**config.mk**
```make
export PLATFORM = ihp-sg13g2
export DESIGN_NAME = cam_pattern_gen
export DESIGN_NICKNAME = d
export VERILOG_FILES = /design/src/rtl/cam_pattern_gen.sv
export SDC_FILE = /design/constraint.sdc
export NUM_CORES = 1
export LEC_CHECK = 0
export ABC_CLOCK_PERIOD_IN_PS = 1920
export BUFFER_PORTS_ARGS = -buffer_cell sg13g2_buf_2
export CAP_MARGIN = 20
export CORE_MARGIN = 24
export CORE_UTILIZATION = 25
export CTS_BUF_LIST = sg13g2_buf_2 sg13g2_buf_4 sg13g2_buf_8
export CTS_CLUSTER_SIZE = 8
export DETAILED_ROUTE_END_ITERATION = 10
export GPL_TIMING_DRIVEN = 0
export HOLD_SLACK_MARGIN = 0.06
export PLACE_DENSITY = 0.4
export SYNTH_ARGS = -nofsm -noshare
export SYNTH_HDL_FRONTEND = slang
export SYNTH_SLANG_ARGS = --single-unit
```
**constraint.sdc**
```tcl
create_clock -name CAM_pclk -period 1.92 [get_ports CAM_pclk]
set_input_delay 0.096 -clock CAM_pclk [delete_from_list [all_inputs] [get_ports CAM_pclk]]
set_output_delay 0.096 -clock CAM_pclk [all_outputs]
set_load 0.1 [all_outputs]
```
**src/rtl/cam_pattern_gen.sv**
```systemverilog
`default_nettype none
// ============================================================================
// Module   : cam_pattern_gen
// Purpose  : Synthetic OV7670-style RGB444 frame source (vsync/href/pixel byte)
//            that stands in for the camera. Optional CAM_PATTERN_SCROLL_EN
//            adds a per-frame horizontal scroll offset.
// Revision : 1.0 - initial release
// ============================================================================
module cam_pattern_gen #(
  parameter int H_ACTIVE    = 160,
  parameter int V_ACTIVE    = 120,
  parameter int H_BLANK     = 16,
  parameter int VSYNC_LINES = 3,
  parameter int V_BP_LINES  = 2,
  parameter int V_FP_LINES  = 2
) (
  input  logic        CAM_pclk,
  input  logic        reset,
  input  logic        en,
  input  logic [1:0]  mode,
  input  logic [11:0] solid_rgb,
  output logic        CAM_vsync,
  output logic        CAM_href,
  output logic [7:0]  CAM_px_data,
  output logic        frame_done,
  output logic [7:0]  frame_cnt
);

  localparam int c_LINE_LEN = 2*H_ACTIVE + H_BLANK;
  localparam int c_VS_CYC   = VSYNC_LINES*c_LINE_LEN;
  localparam int c_BP_CYC   = V_BP_LINES*c_LINE_LEN;
  localparam int c_FP_CYC   = V_FP_LINES*c_LINE_LEN;
  localparam int c_CNT_W    = $clog2(c_VS_CYC + c_BP_CYC + c_FP_CYC + c_LINE_LEN + 1);
  localparam int c_XW       = ($clog2(H_ACTIVE) > 8) ? $clog2(H_ACTIVE) : 8;
  localparam int c_YW       = ($clog2(V_ACTIVE+1) > 7) ? $clog2(V_ACTIVE+1) : 7;
  localparam int c_BAR_W    = H_ACTIVE/8;

  localparam logic [2:0] S_IDLE  = 3'd0;
  localparam logic [2:0] S_VSYNC = 3'd1;
  localparam logic [2:0] S_VBP   = 3'd2;
  localparam logic [2:0] S_ACT   = 3'd3;
  localparam logic [2:0] S_HBL   = 3'd4;
  localparam logic [2:0] S_VFP   = 3'd5;

  logic [2:0]         r_state, w_state_nxt;
  logic [c_CNT_W-1:0] r_cnt;
  logic [c_XW-1:0]    r_x, w_x_eff;
  logic [c_YW-1:0]    r_y;
  logic               r_byte;
  logic [1:0]         r_mode;
  logic [11:0]        r_solid;
  logic [7:0]         r_rgb;
  logic [11:0]        w_rgb;
  logic [2:0]         w_bar;
  logic               w_last, w_latch;
  logic               w_vsync, w_href, w_done;
  logic [7:0]         w_px;

  always_comb begin
    w_last = 1'b0;
    case (r_state)
      S_VSYNC: w_last = (r_cnt == c_CNT_W'(c_VS_CYC - 1));
      S_VBP:   w_last = (r_cnt == c_CNT_W'(c_BP_CYC - 1));
      S_ACT:   w_last = (r_cnt == c_CNT_W'(2*H_ACTIVE - 1));
      S_HBL:   w_last = (r_cnt == c_CNT_W'(H_BLANK - 1));
      S_VFP:   w_last = (r_cnt == c_CNT_W'(c_FP_CYC - 1));
      default: w_last = 1'b0;
    endcase
  end

  // Mode/colour are only sampled at a frame start so a frame never tears.
  assign w_latch = en && ((r_state == S_IDLE) || ((r_state == S_VFP) && w_last));

  always_ff @(posedge CAM_pclk) begin
    if (reset) r_state <= S_IDLE;
    else       r_state <= w_state_nxt;
  end

  always_comb begin
    w_state_nxt = r_state;
    case (r_state)
      S_IDLE:  if (en)     w_state_nxt = S_VSYNC;
      S_VSYNC: if (w_last) w_state_nxt = S_VBP;
      S_VBP:   if (w_last) w_state_nxt = S_ACT;
      S_ACT:   if (w_last) w_state_nxt = S_HBL;
      S_HBL:   if (w_last) w_state_nxt = (r_y == c_YW'(V_ACTIVE - 1)) ? S_VFP : S_ACT;
      S_VFP:   if (w_last) w_state_nxt = en ? S_VSYNC : S_IDLE;
      default: w_state_nxt = S_IDLE;
    endcase
  end

  always_ff @(posedge CAM_pclk) begin
    if (reset) begin
      r_cnt   <= '0;
      r_x     <= '0;
      r_y     <= '0;
      r_byte  <= 1'b0;
      r_mode  <= 2'd0;
      r_solid <= 12'h000;
      r_rgb   <= 8'h00;
    end else begin
      r_cnt <= (w_last || (r_state == S_IDLE)) ? '0 : r_cnt + 1'b1;
      if (w_latch) begin
        r_mode  <= mode;
        r_solid <= solid_rgb;
      end
      if (r_state == S_VSYNC) r_y <= '0;
      if ((r_state == S_HBL) && w_last) r_y <= r_y + 1'b1;
      if (r_state == S_ACT) begin
        r_byte <= ~r_byte;
        if (r_byte) r_x <= w_last ? '0 : r_x + 1'b1;
        else        r_rgb <= w_rgb[7:0];
      end else begin
        r_byte <= 1'b0;
      end
    end
  end

`ifdef CAM_PATTERN_SCROLL_EN
  localparam int c_XW1 = c_XW + 1;
  logic [c_XW-1:0] r_offset;
  logic [c_XW:0]   w_sum;

  always_ff @(posedge CAM_pclk) begin
    if (reset)       r_offset <= '0;
    else if (w_done) r_offset <= (r_offset == c_XW'(H_ACTIVE - 1)) ? '0 : r_offset + 1'b1;
  end

  assign w_sum   = {1'b0, r_x} + {1'b0, r_offset};
  assign w_x_eff = (w_sum >= c_XW1'(H_ACTIVE)) ? c_XW'(w_sum - c_XW1'(H_ACTIVE))
                                                : w_sum[c_XW-1:0];
`else
  assign w_x_eff = r_x;
`endif

  // Pixel colour is evaluated on the byte1 cycle; byte2 replays its low byte.
  always_comb begin
    w_bar = 3'd0;
    for (int k = 1; k < 8; k++)
      if (w_x_eff >= c_XW'(k*c_BAR_W)) w_bar = 3'(k);
    w_rgb = 12'h000;
    case (r_mode)
      2'd0: begin
        case (w_bar)
          3'd0:    w_rgb = 12'hFFF;
          3'd1:    w_rgb = 12'hFF0;
          3'd2:    w_rgb = 12'h0FF;
          3'd3:    w_rgb = 12'h0F0;
          3'd4:    w_rgb = 12'hF0F;
          3'd5:    w_rgb = 12'hF00;
          3'd6:    w_rgb = 12'h00F;
          default: w_rgb = 12'h000;
        endcase
      end
      2'd1:    w_rgb = {w_x_eff[7:4], r_y[6:3], w_x_eff[3:0]};
      2'd2:    w_rgb = r_solid;
      default: w_rgb = (w_x_eff[3] ^ r_y[3]) ? 12'hFFF : 12'h000;
    endcase
  end

  always_comb begin
    w_vsync = (r_state == S_VSYNC);
    w_href  = (r_state == S_ACT);
    w_done  = (r_state == S_VFP) && w_last;
    w_px    = 8'h00;
    if (r_state == S_ACT) w_px = r_byte ? r_rgb : {4'h0, w_rgb[11:8]};
  end

  always_ff @(posedge CAM_pclk) begin
    if (reset) begin
      CAM_vsync   <= 1'b0;
      CAM_href    <= 1'b0;
      CAM_px_data <= 8'h00;
      frame_done  <= 1'b0;
      frame_cnt   <= 8'd0;
    end else begin
      CAM_vsync   <= w_vsync;
      CAM_href    <= w_href;
      CAM_px_data <= w_px;
      frame_done  <= w_done;
      frame_cnt   <= frame_cnt + {7'd0, w_done};
    end
  end

endmodule
`default_nettype wire

```
== Word-level counts from Yosys, hierarchy flattened ==
Index checks and enable logic that the tools add are counted.
Storage, ports and cells
  bits of input ports: 17
  bits in registers: 72
  word-level logic and storage cells: 92
Cells by class
  bitwise operators: 3
  multiplexer cells: 24
  equal/unequal tests: 24
  reduce and logical (&&, ||, !) cells: 16
  magnitude comparators: 7
  add/subtract/negate cells: 4
Operators by type and width (count)
  $pmux W12 S7: 1
  $mux W3: 13
  $pmux W12 S3: 1
  $eq A12 B10 Y1 const B: 2
  $ge A8 B7 Y1 const B: 3
  $pmux W3 S6: 1
  $ge A8 B6 Y1 const B: 2
  $eq A3 B3 Y1 const B: 5
  $mux W7: 2
  $add A12 B1 Y12 const B: 1
  $eq A12 B4 Y1 const B: 1
  $eq A12 B9 Y1 const B: 1
  $eq A3 B2 Y1 const B: 4
  $mux W12: 1
  $ne A2 B2 Y1 const B: 6
  $add A8 B1 Y8: 1
  $add A8 B1 Y8 const B: 1
  $ge A8 B5 Y1 const B: 1
  $ge A8 B8 Y1 const B: 1
  $mux W8: 1
  $add A7 B1 Y7 const B: 1
  $eq A7 B7 Y1 const B: 1
  $eq A3 B1 Y1 const B: 2
  $logic_not A3 Y1: 2
  other kinds (15): 23

== Longest topological paths before layout ==
Gate-level depths: netlist (run 1).
  depth in word-level cells: 12
  mapped depth: 11
  mapped depth without buffers: 6

== Least setup slack after synthesis (run 1) ==
Ideal clock, no wire load.
  path type: register to register
  start point: register r_state[2]
  end point: register r_mode[0]
  cell stages (with the launch flop): 11
  arrival: 1.442 ns
  slack: 0.356 ns
  cells stage by stage: dfrbpq_1 buf_16 nand2b_2 mux2_1 nor4_2 and2_1 buf_8 a21o_2 buf_8 buf_16 mux2_1
Between the ends
  longest elaborated chain between the ends: 6
Ends and longest elaborated chain
  from (decl): RTL line 45  | logic [2:0] r_state, w_state_nxt;
  from (signal assigned): RTL line 76  | else r_state <= w_state_nxt;
  $eq A3 B3 Y1 or $eq A3 B2 Y1 (tied branches): RTL line 61, 72
  $reduce_or A2 Y1 (no source line)
  $pmux W1 S4: RTL line 61  | case (r_state)
  $logic_and A1 B1 Y1: RTL line 72  | assign w_latch = en && ((r_state == S_IDLE) || ((r_state == S_VFP) && w_last));
  $logic_or A1 B1 Y1 (*): RTL line 72
  $logic_and A1 B1 Y1 (*): RTL line 72
  to (signal assigned): RTL line 104  | r_mode <= mode;
  to (decl): RTL line 50  | logic [1:0] r_mode;
Every way passes the cells marked *; elsewhere a longest branch is shown, timed or not.
A chain may end at the register's enable or synchronous reset.

== Worst setup path in the final report (run 1) ==
  start point: register r_state[2]
  end point: register r_cnt[9]
Between the ends
  longest elaborated chain between the ends: 5
Ends and longest elaborated chain
  $eq A3 B3 Y1 or $eq A3 B2 Y1 (tied branches): RTL line 61
  $reduce_or A2 Y1 (no source line)
  $pmux W1 S4: RTL line 61
  $logic_or A1 B1 Y1 (*): RTL line 102  | r_cnt <= (w_last || (r_state == S_IDLE)) ? '0 : r_cnt + 1'b1;
  $reduce_or A2 Y1 (no source line) (*)
  to (signal assigned): RTL line 102
  to (decl): RTL line 46  | logic [c_CNT_W-1:0] r_cnt;
Marks and branches as above.

==> impl_metrics.py, run 1 <==
metrics = {
    "routing": {
        "vias": 3280,
        "drtIter0Drc": 140,
        "drt_wl_total_um": 15100,
        "drc_errors": 0,
        "final_antenna_net_count": 0,
        "viasPerCell": 5.54,
        "dr.pass1.iters": 4,
        "wl_per_cell_um": 25.6,
    },
    "cts": {
        "tritoncts": "built",
        "numClockSinks": 72,
        "clk_latency_ns": 0.23,
        "path_clk_slew_ns": 0.03,
        "cts_buffer_depth": 2,
        "cts-root-buf": "buf_8",
        "numCtsBuffers": 17,
        "htree_num_levels": 4,
    },
    "yosys": {
        "yosys.area.top_type": "dfrbpq_1",
        "synthTopCellsByCount": "dfrbpq_1 (72), nor2b_1 (38), nand2_1 (36), buf_1 (26)",
        "ys_types": 36,
        "avgSynthCellArea_sq_um": 16.6,
        "synth_seq_cells": 72,
        "syn_inst": 433,
        "yosys.cell_count.top_type": "dfrbpq_1",
        "synth_seq_area_share_pct": 49.2,
        "synth_area_leaders": "dfrbpq_1 (49%), nor2b_1 (4.8%), mux2_1 (4.1%)",
        "syn-cell-area_sq_um": 7170,
        "synth_top_area_share_pct": 49.2,
        "ys.flop_type": "dfrbpq_1",
        "ys_warn_count": 1,
    },
    "finish": {
        "drive_gt1_share_pct": 13.2,
        "n_fill_cell": 1901,
        "syn_to_final_growth_pct": 21.6,
        "multi_input_area_sq_um": 3130,
        "fin_nets": 603,
        "seqCellArea_sq_um": 3530,
        "n_antenna_cell": 0,
        "post-route-util_pct": 31.0,
        "final_cell_area_sq_um": 8710,
    },
    "status": {
        "outcome": "finished with violations",
        "failed_checks": "fanout limit",
    },
    "floorplan": {
        "core_area_sq_um": 28100,
        "io_pins": 36,
        "die_h_um": 217,
        "dieArea_sq_um": 47200,
        "start_util_pct": 25.5,
        "die_x_um": 217,
        "taps": 0,
        "rows": 44,
    },
    "critical_path": {
        "path_common_cell": "buf_4",
        "cpMaxStageDelayCell": "dfrbpq_2",
        "rr_endpoint": "r_cnt[9]$_SDFF_PP0_",
        "end_kind": "register",
        "rr_startpoint": "r_state[2]$_SDFFE_PP0P_",
        "crit_start": "r_state[2]$_SDFFE_PP0P_",
        "critPathMaxStageDelay_ns": 0.20,
        "startpoint_type": "register",
        "cp.arrival_ns": 1.90,
        "crit_fanout": 8,
        "critPathKind": "reg -> reg",
        "cp_cell_sequence": "buf_16, buf_2, nor2b_2, nor3_1, or4_1, buf_2, buf_4, nand3_1, buf_4, buf_4, a21oi_2, buf_4, buf_4, nor4_2",
        "reg2reg_setup_slack_ns": 0.10,
        "endpoint": "r_cnt[9]$_SDFF_PP0_",
        "critPathRequiredTime_ns": 2.01,
        "r2r_cells": 14,
    },
    "pwr": {
        "internal_power_mw": 2.81,
        "ir_drop_mv": 7.45,
        "p_seq_share_pct": 61.4,
        "clkPwrFrac_pct": 32.7,
        "netSwitchingPower_mw": 0.577,
        "pwr-share-comb_pct": 5.9,
        "swShare_pct": 17.0,
        "cellLeakagePower_nw": 1240,
        "power_per_cell_area_nw_per_um2": 389,
    },
    "grt": {
        "overflow": 0,
        "track_usage_pct": 4.41,
        "grt_pass1_wl_um": 23300,
        "grt_pass1_vias": 3428,
        "antenna_found_initial": 0,
        "grt_max_degree": 17,
    },
    "placement": {
        "dp_hpwl_um": 11700,
        "buffer_ports.inserted": 34,
        "place_congestion": 0.489,
        "placed_area_sq_um": 8160,
    },
    "timing": {
        "finalHoldViolations": 0,
        "min_period_ns": 1.82,
        "finalSetupTns_ns": 0,
        "fanout_violations": 1,
        "skew_ns": 0.00570,
        "relSlewSlack_pct": 86.9,
        "maxSlewViolCount": 0,
        "max_clock_freq_mhz": 550,
        "timing.hold.ws_ns": 0.124,
        "setup_viol": 0,
        "tightest_slew_ns": 0.328,
        "fin_crit_sh_pct": 94.8,
    },
    "job": {
        "maxCapViolCount": 0,
    },
    "min_path": {
        "min_path_cells": 3,
        "hp-class": "in -> reg",
    },
}
-- sequential cells by signal, summed over array words and instances (netlist names) --
name         flops
CAM_px_data      8
r_byte           1
frame_done       1
CAM_href         1
r_y              7
frame_cnt        8
r_solid         12
r_mode           2
r_cnt           12
CAM_vsync        1
r_rgb            8
r_state          3
r_x              8
-- cells by family after synthesis --
| family | Yosys count | synth area share (%) |
|---|---|---|
| flops | 72 | 49.2 |
| buf+inv | 58 | 7.47 |
| other cells | 1 | 0.101 |
| compound gates | 79 | 11.7 |
| simple gates | 186 | 23.2 |
| mux | 16 | 4.05 |
| xor+xnor | 21 | 4.25 |
-- worst min path at each step --
stage | start | endpoint | slack, ns
floorplan | r_rgb[4]$_SDFFE_PP0P_ | CAM_px_data[4]$_SDFF_PP0_ | 0.25
global placement | r_rgb[5]$_SDFFE_PP0P_ | CAM_px_data[5]$_SDFF_PP0_ | 0.27
detailed placement | r_rgb[4]$_SDFFE_PP0P_ | CAM_px_data[4]$_SDFF_PP0_ | 0.27
CTS | solid_rgb[11] | r_solid[11]$_SDFFE_PP0P_ | 0.10
global route | solid_rgb[11] | r_solid[11]$_SDFFE_PP0P_ | 0.10
finish | solid_rgb[8] | r_solid[8]$_SDFFE_PP0P_ | 0.12
-- timing repair --
| action | in CTS | in global routing |
|---|---|---|
| hold buffers | 0 | 0 |
| resized for setup | 10 | 6 |
| endpoints found under the setup margin | 31 | 18 |
| pin swaps | 0 | 1 |
| setup buffers | 3 | 3 |
-- critical path: cells and delay by family, from the launching register on --
kind	cells	cell delay (ns)
AND/OR/NAND/NOR	5	0.59
flip-flops	1	0.20
AO/OA/AOI/OAI	1	0.09
buffers and inverters	8	0.78
-- power groups by stage --
stage                     Sequential [mW]  Combinational, mW  Clock, mW
after floorplan                      2.10              0.137          0
after global placement               2.10              0.186          0
after detailed placement             2.10              0.198          0
after CTS                            2.08              0.201       1.15
after global routing                 2.08              0.225       1.21
final                                2.08              0.201       1.11
-- per-layer routing --
layer / GRT usage [%] / routed length [um] / up-vias
Metal1: - / - / 1784
Metal2: 10.5 / 7920 / 1447
Metal3: 7.40 / 6980 / 49
Metal4: 0.0370 / 251 / 0
Metal5: 0 / 0 / -
-- stage by stage --
stage,instances,worst slack (ns),total power [mW]
after floorplan,504,0.356,2.24
after global placement,538,0.128,2.29
after detailed placement,561,-0.374,2.30
after CTS,589,0.000964,3.43
after global routing,592,-0.0117,3.52
final,592,0.101,3.39
-- area by class of cell --
cell class | instances | area share [%]
flip-flops and latches | 72 | 40.5
multi-input cells | 302 | 35.9
repair buffers | 63 | 6.39
tie cells | 72 | 6.00
plain buffers | 37 | 4.83
clock buffers | 17 | 4.60
inverters | 21 | 1.31
clock inverters | 8 | 0.500
-- cells in the final DEF (no fill, tap or decap), types with 6 or more instances in the layout --
cell type / count
nand4_1: 8
nand2b_1: 7
xor2_1: 10
and2_1: 6
nand2_1: 35
or2_1: 9
a21o_1: 8
a21oi_1: 22
buf_1: 49
nor3_1: 24
a22oi_1: 23
nor2b_1: 37
buf_8: 20
xnor2_1: 11
a221oi_1: 7
nor2_1: 24
mux2_1: 16
buf_4: 8
buf_2: 38
inv_1: 29
tiehi: 72
nand3_1: 13
o21ai_1: 17
nor4_1: 8
dfrbpq_1: 71
Power figures use the tool's default switching activity.
==> inputs of run 2 (changes only) <==
CORE_ASPECT_RATIO = 0.8   (was not set)
CORE_MARGIN = 20   (was 24)
==> run 2 against run 1 <==
  * The run still ends with fanout limit unresolved
  * Global-route usage up 0.34 points
  * Register-to-register slack worse by 0.02 ns
  * Sequential share of layout area about the same
  * Worst setup slack worse by 0.021 ns
  * Sequential cell count unchanged
  * First-iteration DRC count down 28%
  * Largest power group unchanged
  * Highest routed layer unchanged
==> impl_metrics.py, run 2 (synthesis results as in run 1) <==
metrics = {
    "status": {
        "outcome": "finished with violations",
        "failed_checks": "fanout limit",
    },
    "placement": {
        "place_congestion": 0.478,
        "dp_hpwl_um": 11700,
        "dpl_worst_slack_ns": -0.384,
        "buffer_ports.inserted": 34,
    },
    "critical_path": {
        "cp.arrival_ns": 1.93,
        "critPathMaxStageDelay_ns": 0.20,
        "r2r_cells": 14,
        "critPathRequiredTime_ns": 2.01,
        "rr_startpoint": "r_state[2]$_SDFFE_PP0P_",
        "crit_buf_inv": 8,
        "rr_endpoint": "r_cnt[9]$_SDFF_PP0_",
        "reg2reg_setup_slack_ns": 0.08,
        "cp.depth": 14,
        "cpMaxStageDelayCell": "dfrbpq_2",
        "crit_start": "r_state[2]$_SDFFE_PP0P_",
        "path_common_cell": "buf_4",
        "end_kind": "register",
        "path_delay_family": "buffers and inverters",
        "endpoint": "r_cnt[9]$_SDFF_PP0_",
        "cp_cell_sequence": "buf_16, buf_2, nor2b_2, nor3_1, or4_1, buf_2, buf_2, nand3_1, buf_4, buf_4, a21oi_2, buf_4, buf_4, nor4_2",
        "crit_fanout": 8,
        "startpoint_type": "register",
        "critPathKind": "reg -> reg",
    },
    "routing": {
        "viasPerCell": 5.51,
        "dr.pass1.iters": 4,
        "drt_wl_total_um": 15000,
        "drtIter0Drc": 101,
        "wl_per_cell_um": 25.4,
        "drc_errors": 0,
        "final_antenna_net_count": 0,
        "vias": 3257,
    },
    "grt": {
        "track_usage_pct": 4.75,
        "grt_max_degree": 17,
        "grt_pass1_wl_um": 22900,
        "grt_pass1_vias": 3481,
        "antenna_found_initial": 0,
        "overflow": 0,
    },
    "floorplan": {
        "core_area_sq_um": 27900,
        "io_pins": 36,
        "start_util_pct": 25.7,
        "rows": 39,
        "die_x_um": 229,
        "die_h_um": 191,
        "dieArea_sq_um": 43900,
        "taps": 0,
    },
    "finish": {
        "n_antenna_cell": 0,
        "most-common-layout-cells": "tiehi (72), dfrbpq_1 (71), buf_1 (48)",
        "syn_to_final_growth_pct": 21.7,
        "n_fill_cell": 1897,
        "top_regs": "r_cnt (12), r_solid (12)",
        "post-route-util_pct": 31.3,
        "drive_gt1_share_pct": 13.4,
        "layout_commonest_cell": "tiehi",
        "fin_nets": 602,
    },
    "job": {
        "maxCapViolCount": 0,
    },
    "timing": {
        "max_clock_freq_mhz": 543,
        "fin_crit_sh_pct": 95.8,
        "setup_ws_ns": 0.0800,
        "tightest_slew_ns": 0.325,
        "min_period_ns": 1.84,
        "finalHoldViolations": 0,
        "fanout_violations": 1,
        "setup_viol": 0,
        "skew_ns": 0.0125,
        "relSlewSlack_pct": 87.0,
        "maxSlewViolCount": 0,
    },
    "cts": {
        "path_clk_slew_ns": 0.03,
        "tritoncts": "built",
        "clk_latency_ns": 0.24,
        "numClockSinks": 72,
        "cts_buffer_depth": 2,
        "cts-root-buf": "buf_8",
        "htree_num_levels": 4,
        "numCtsBuffers": 17,
    },
    "pwr": {
        "pwr-share-comb_pct": 5.9,
        "swShare_pct": 16.9,
        "internal_power_mw": 2.81,
        "p_seq_share_pct": 61.6,
        "totalPowerFinal_mw": 3.38,
        "power_per_cell_area_nw_per_um2": 388,
        "clkPwrFrac_pct": 32.5,
        "cellLeakagePower_nw": 1220,
        "netSwitchingPower_mw": 0.571,
        "ir_drop_mv": 9.84,
    },
    "min_path": {
        "hp-class": "in -> reg",
    },
}
## run 2: cell count changes in the layout (fill, tap and decap cells not counted)
cell     delta
nand2_1     +1
nor4_2      +2
nand2_2     -1
buf_4       -1
buf_2       +1
buf_1       -1
nor4_1      -2
## run 2: stage by stage
stage	TNS, ns	cells	hold slack [ns]	cell area, sq um
floorplan	0	504	0.252	7680
global placement	0	538	0.269	7990
detailed placement	-5.66	561	0.269	8160
CTS	0	588	0.106	8680
global route	-0.00600	591	0.0853	8720
finish	0	591	0.121	8720
## run 2: layout make-up
type	count	area [sq um]	share of cell area, %
Sequential cell	72	3530	40.5
Tie cell	72	523	5.99
Inverter	21	114	1.31
Timing Repair Buffer	62	544	6.24
Multi-Input combinational cell	302	3140	36.1
Buffer	37	421	4.83
Clock buffer	17	401	4.60
Clock inverter	8	43.5	0.499
## run 2: worst min path at each step
stage,to,slack [ns],startpoint,cells past startpoint
floorplan,CAM_px_data[4]$_SDFF_PP0_,0.25,r_rgb[4]$_SDFFE_PP0P_,2
CTS,r_solid[6]$_SDFFE_PP0P_,0.11,solid_rgb[6],3
detailed placement,CAM_px_data[6]$_SDFF_PP0_,0.27,r_rgb[6]$_SDFFE_PP0P_,2
finish,r_solid[6]$_SDFFE_PP0P_,0.12,solid_rgb[6],3
global placement,CAM_px_data[6]$_SDFF_PP0_,0.27,r_rgb[6]$_SDFFE_PP0P_,2
global route,r_solid[6]$_SDFFE_PP0P_,0.09,solid_rgb[6],3
## run 2: worst register-to-register path, stage delays in order (launching register included)
cell,delay (ns)
dfrbpq_2,0.20
buf_16,0.07
buf_2,0.11
nor2b_2,0.14
nor3_1,0.05
or4_1,0.20
buf_2,0.09
buf_2,0.12
nand3_1,0.06
buf_4,0.10
buf_4,0.12
a21oi_2,0.09
buf_4,0.09
buf_4,0.10
nor4_2,0.14
## run 2: power by group through the flow
stage / registers (mW) / clock network [mW] / logic [mW]
5_1_grt: 2.08 / 1.21 / 0.224
3_3_place_gp: 2.10 / 0 / 0.187
3_5_place_dp: 2.10 / 0 / 0.198
2_1_floorplan: 2.10 / 0 / 0.137
4_1_cts: 2.08 / 1.14 / 0.201
6_report: 2.08 / 1.10 / 0.201
## run 2: what timing repair did
action / in CTS / in global routing
setup endpoints to repair: 32 / 16
resized for setup: 13 / 3
cloned: 0 / 0
setup buffers: 2 / 3
hold buffers: 0 / 0
pin swaps: 0 / 1
## run 2: metal layers
metal / wire length [um] / part of all wire [%] / GRT usage [%]
Metal2: 7390 / 49 / 10.2
Metal3: 7430 / 50 / 8.83
Metal5: 0 / 0 / 0
Metal4: 161 / 1.1 / 0.110
==> inputs of run 3 (changes only) <==
ABC_CLOCK_PERIOD_IN_PS = 1550   (was 1920)
MAX_ROUTING_LAYER = Metal4   (was not set)
PLACE_DENSITY = 0.42   (was 0.4)
clock period = 1.55 ns   (was 1.92 ns; I/O delays follow)
==> run 3 against run 2 <==
  * The flow finishes with violations (fanout limit, setup timing)
  * Register-to-register slack lost 0.08 ns
  * Final cell count grew 3.6%
  * Power grew 25%
  * Worst setup slack lost 0.084 ns
  * Sequential cell count is the same
  * Utilization grew 1.3 points
  * Critical path type unchanged
  * Critical endpoint is now r_cnt[8]$_SDFF_PP0_
  * Highest routed layer unchanged
==> impl_metrics.py, run 3 (synthesis results as in run 1) <==
metrics = {
    "routing": {
        "wl_per_cell_um": 25.2,
        "drt_wl_total_um": 15400,
        "vias": 3383,
        "final_antenna_net_count": 0,
        "viasPerCell": 5.53,
        "drtIter0Drc": 137,
        "dr.pass1.iters": 4,
        "drc_errors": 0,
    },
    "placement": {
        "place_congestion": 0.588,
        "place_inst": 561,
        "buffer_ports.inserted": 34,
        "dp_hpwl_um": 11700,
    },
    "critical_path": {
        "startpoint_type": "register",
        "path_common_cell": "buf_4",
        "end_kind": "register",
        "cpMaxStageDelayCell": "or4_1",
        "critPathKind": "reg -> reg",
        "cp_cell_sequence": "buf_4, nand2b_1, buf_4, nor4_2, or4_1, buf_8, nand3_1, buf_4, buf_16, a21oi_2, buf_8, buf_16, nor4_2",
        "rr_startpoint": "r_state[1]$_SDFFE_PP0P_",
        "crit_fanout": 8,
        "critPathRequiredTime_ns": 1.64,
        "critPathMaxStageDelay_ns": 0.22,
        "path_delay_family": "buffers and inverters",
        "crit_buf_inv": 7,
        "crit_start": "r_state[1]$_SDFFE_PP0P_",
        "cp.arrival_ns": 1.65,
    },
    "finish": {
        "top_regs": "r_cnt (12), r_solid (12)",
        "instances_no_fill": 612,
        "most-common-layout-cells": "tiehi (72), dfrbpq_1 (67), buf_1 (64)",
        "layout_commonest_cell": "tiehi",
        "multi_input_area_sq_um": 3230,
        "drive_gt1_share_pct": 16.5,
        "seqCellArea_sq_um": 3540,
        "fin_nets": 623,
        "syn_to_final_growth_pct": 26.9,
        "n_fill_cell": 1887,
        "n_antenna_cell": 0,
    },
    "floorplan": {
        "die_h_um": 191,
        "rows": 39,
        "start_util_pct": 25.7,
        "core_area_sq_um": 27900,
        "taps": 0,
        "io_pins": 36,
        "dieArea_sq_um": 43900,
        "die_x_um": 229,
    },
    "pwr": {
        "power_per_cell_area_nw_per_um2": 464,
        "cellLeakagePower_nw": 1210,
        "ir_drop_mv": 6.39,
    },
    "timing": {
        "max_clock_freq_mhz": 643,
        "skew_ns": 0.0121,
        "rsz0062_at_grt": "yes",
        "fin_crit_sh_pct": 100,
        "fanout_violations": 1,
        "setup_ws_ns": -0.00405,
        "maxSlewViolCount": 0,
        "relSlewSlack_pct": 87.6,
        "finalHoldViolations": 0,
        "tightest_slew_ns": 0.311,
        "min_period_ns": 1.55,
        "finalSetupTns_ns": -0.00405,
        "setup_viol": 1,
    },
    "cts": {
        "numClockSinks": 72,
        "cts-root-buf": "buf_8",
        "path_clk_slew_ns": 0.03,
        "htree_num_levels": 4,
        "cts_buffer_depth": 2,
        "tritoncts": "built",
        "clk_latency_ns": 0.24,
        "numCtsBuffers": 17,
    },
    "grt": {
        "antenna_found_initial": 0,
        "grt_pass1_wl_um": 23600,
        "grt_pass1_vias": 3548,
        "overflow": 0,
        "grt_max_degree": 17,
        "track_usage_pct": 6.68,
    },
    "min_path": {
        "hp-class": "in -> reg",
        "min_from": "solid_rgb[8]",
    },
    "status": {
        "outcome": "finished with violations",
        "failed_checks": "fanout limit, setup timing",
    },
    "job": {
        "maxCapViolCount": 0,
    },
}
## run 3: cell types whose count changed in the layout (fill, tap and decap cells not counted), moves of 3 or more
cell	previous run	this run
buf_1	48	64
dfrbpq_2	1	5
nor3_1	24	17
buf_4	7	4
dfrbpq_1	71	67
buf_8	20	24
nor3_2	0	7
## run 3: final timing paths
path | endpoint | slack [ns] | cells past startpoint
setup / recovery | r_cnt[8]$_SDFF_PP0_ | -0.004 | 13
hold reg to reg | CAM_px_data[6]$_SDFF_PP0_ | 0.28 | 2
setup reg to reg | r_cnt[8]$_SDFF_PP0_ | -0.004 | 13
hold / removal | r_solid[8]$_SDFFE_PP0P_ | 0.11 | 3
## run 3: worst min-delay path: stages
cell and delay (ns):
buf_2 0.06, nor2b_1 0.07, mux2_1 0.10
## run 3: repair_timing
item | in CTS | in global routing
hold buffers | 0 | 1
setup buffers | 28 | 8
endpoints found under the setup margin | 55 | 50
pin swaps | 11 | 14
gates resized for setup | 32 | 20
endpoints found under the hold margin | 0 | 1
## run 3: power by group
part	switching (mW)	total [mW]	internal [mW]
clock network	0.544	1.36	0.812
logic	0.152	0.279	0.127
registers	0.0176	2.58	2.56
## run 3: cell type report
cell class / instances / area share [%]
inverter: 21 / 1.26
multi-input combinational: 302 / 35.5
buffer: 32 / 3.71
tie: 72 / 5.75
clock buffer: 17 / 4.41
clock inverter: 8 / 0.479
sequential: 72 / 38.9
timing repair buffer: 88 / 10.0
## run 3: routing by layer
layer / vias to the layer above / part of all wire, % / global-route usage (%) / wire length (um)
Metal1: 1823 / - / - / -
Metal5: - / 0 / - / 0
Metal2: 1528 / 51 / 10.7 / 7850
Metal3: 32 / 48 / 8.80 / 7480
Metal4: 0 / 0.72 / 0 / 111
## run 3: metrics by stage
stage	setup WS (ns)	utilization, %	instance area (sq um)	hold WS (ns)	power, mW
finish	-0.00405	32.6	9090	0.107	4.22
detailed placement	-0.811	29.3	8160	0.270	2.85
global placement	-0.204	28.7	7990	0.272	2.83
global route	-0.0940	32.6	9090	0.0616	4.38
floorplan	0.0181	-	7690	0.245	2.77
CTS	-0.0543	32.1	8940	0.0850	4.26
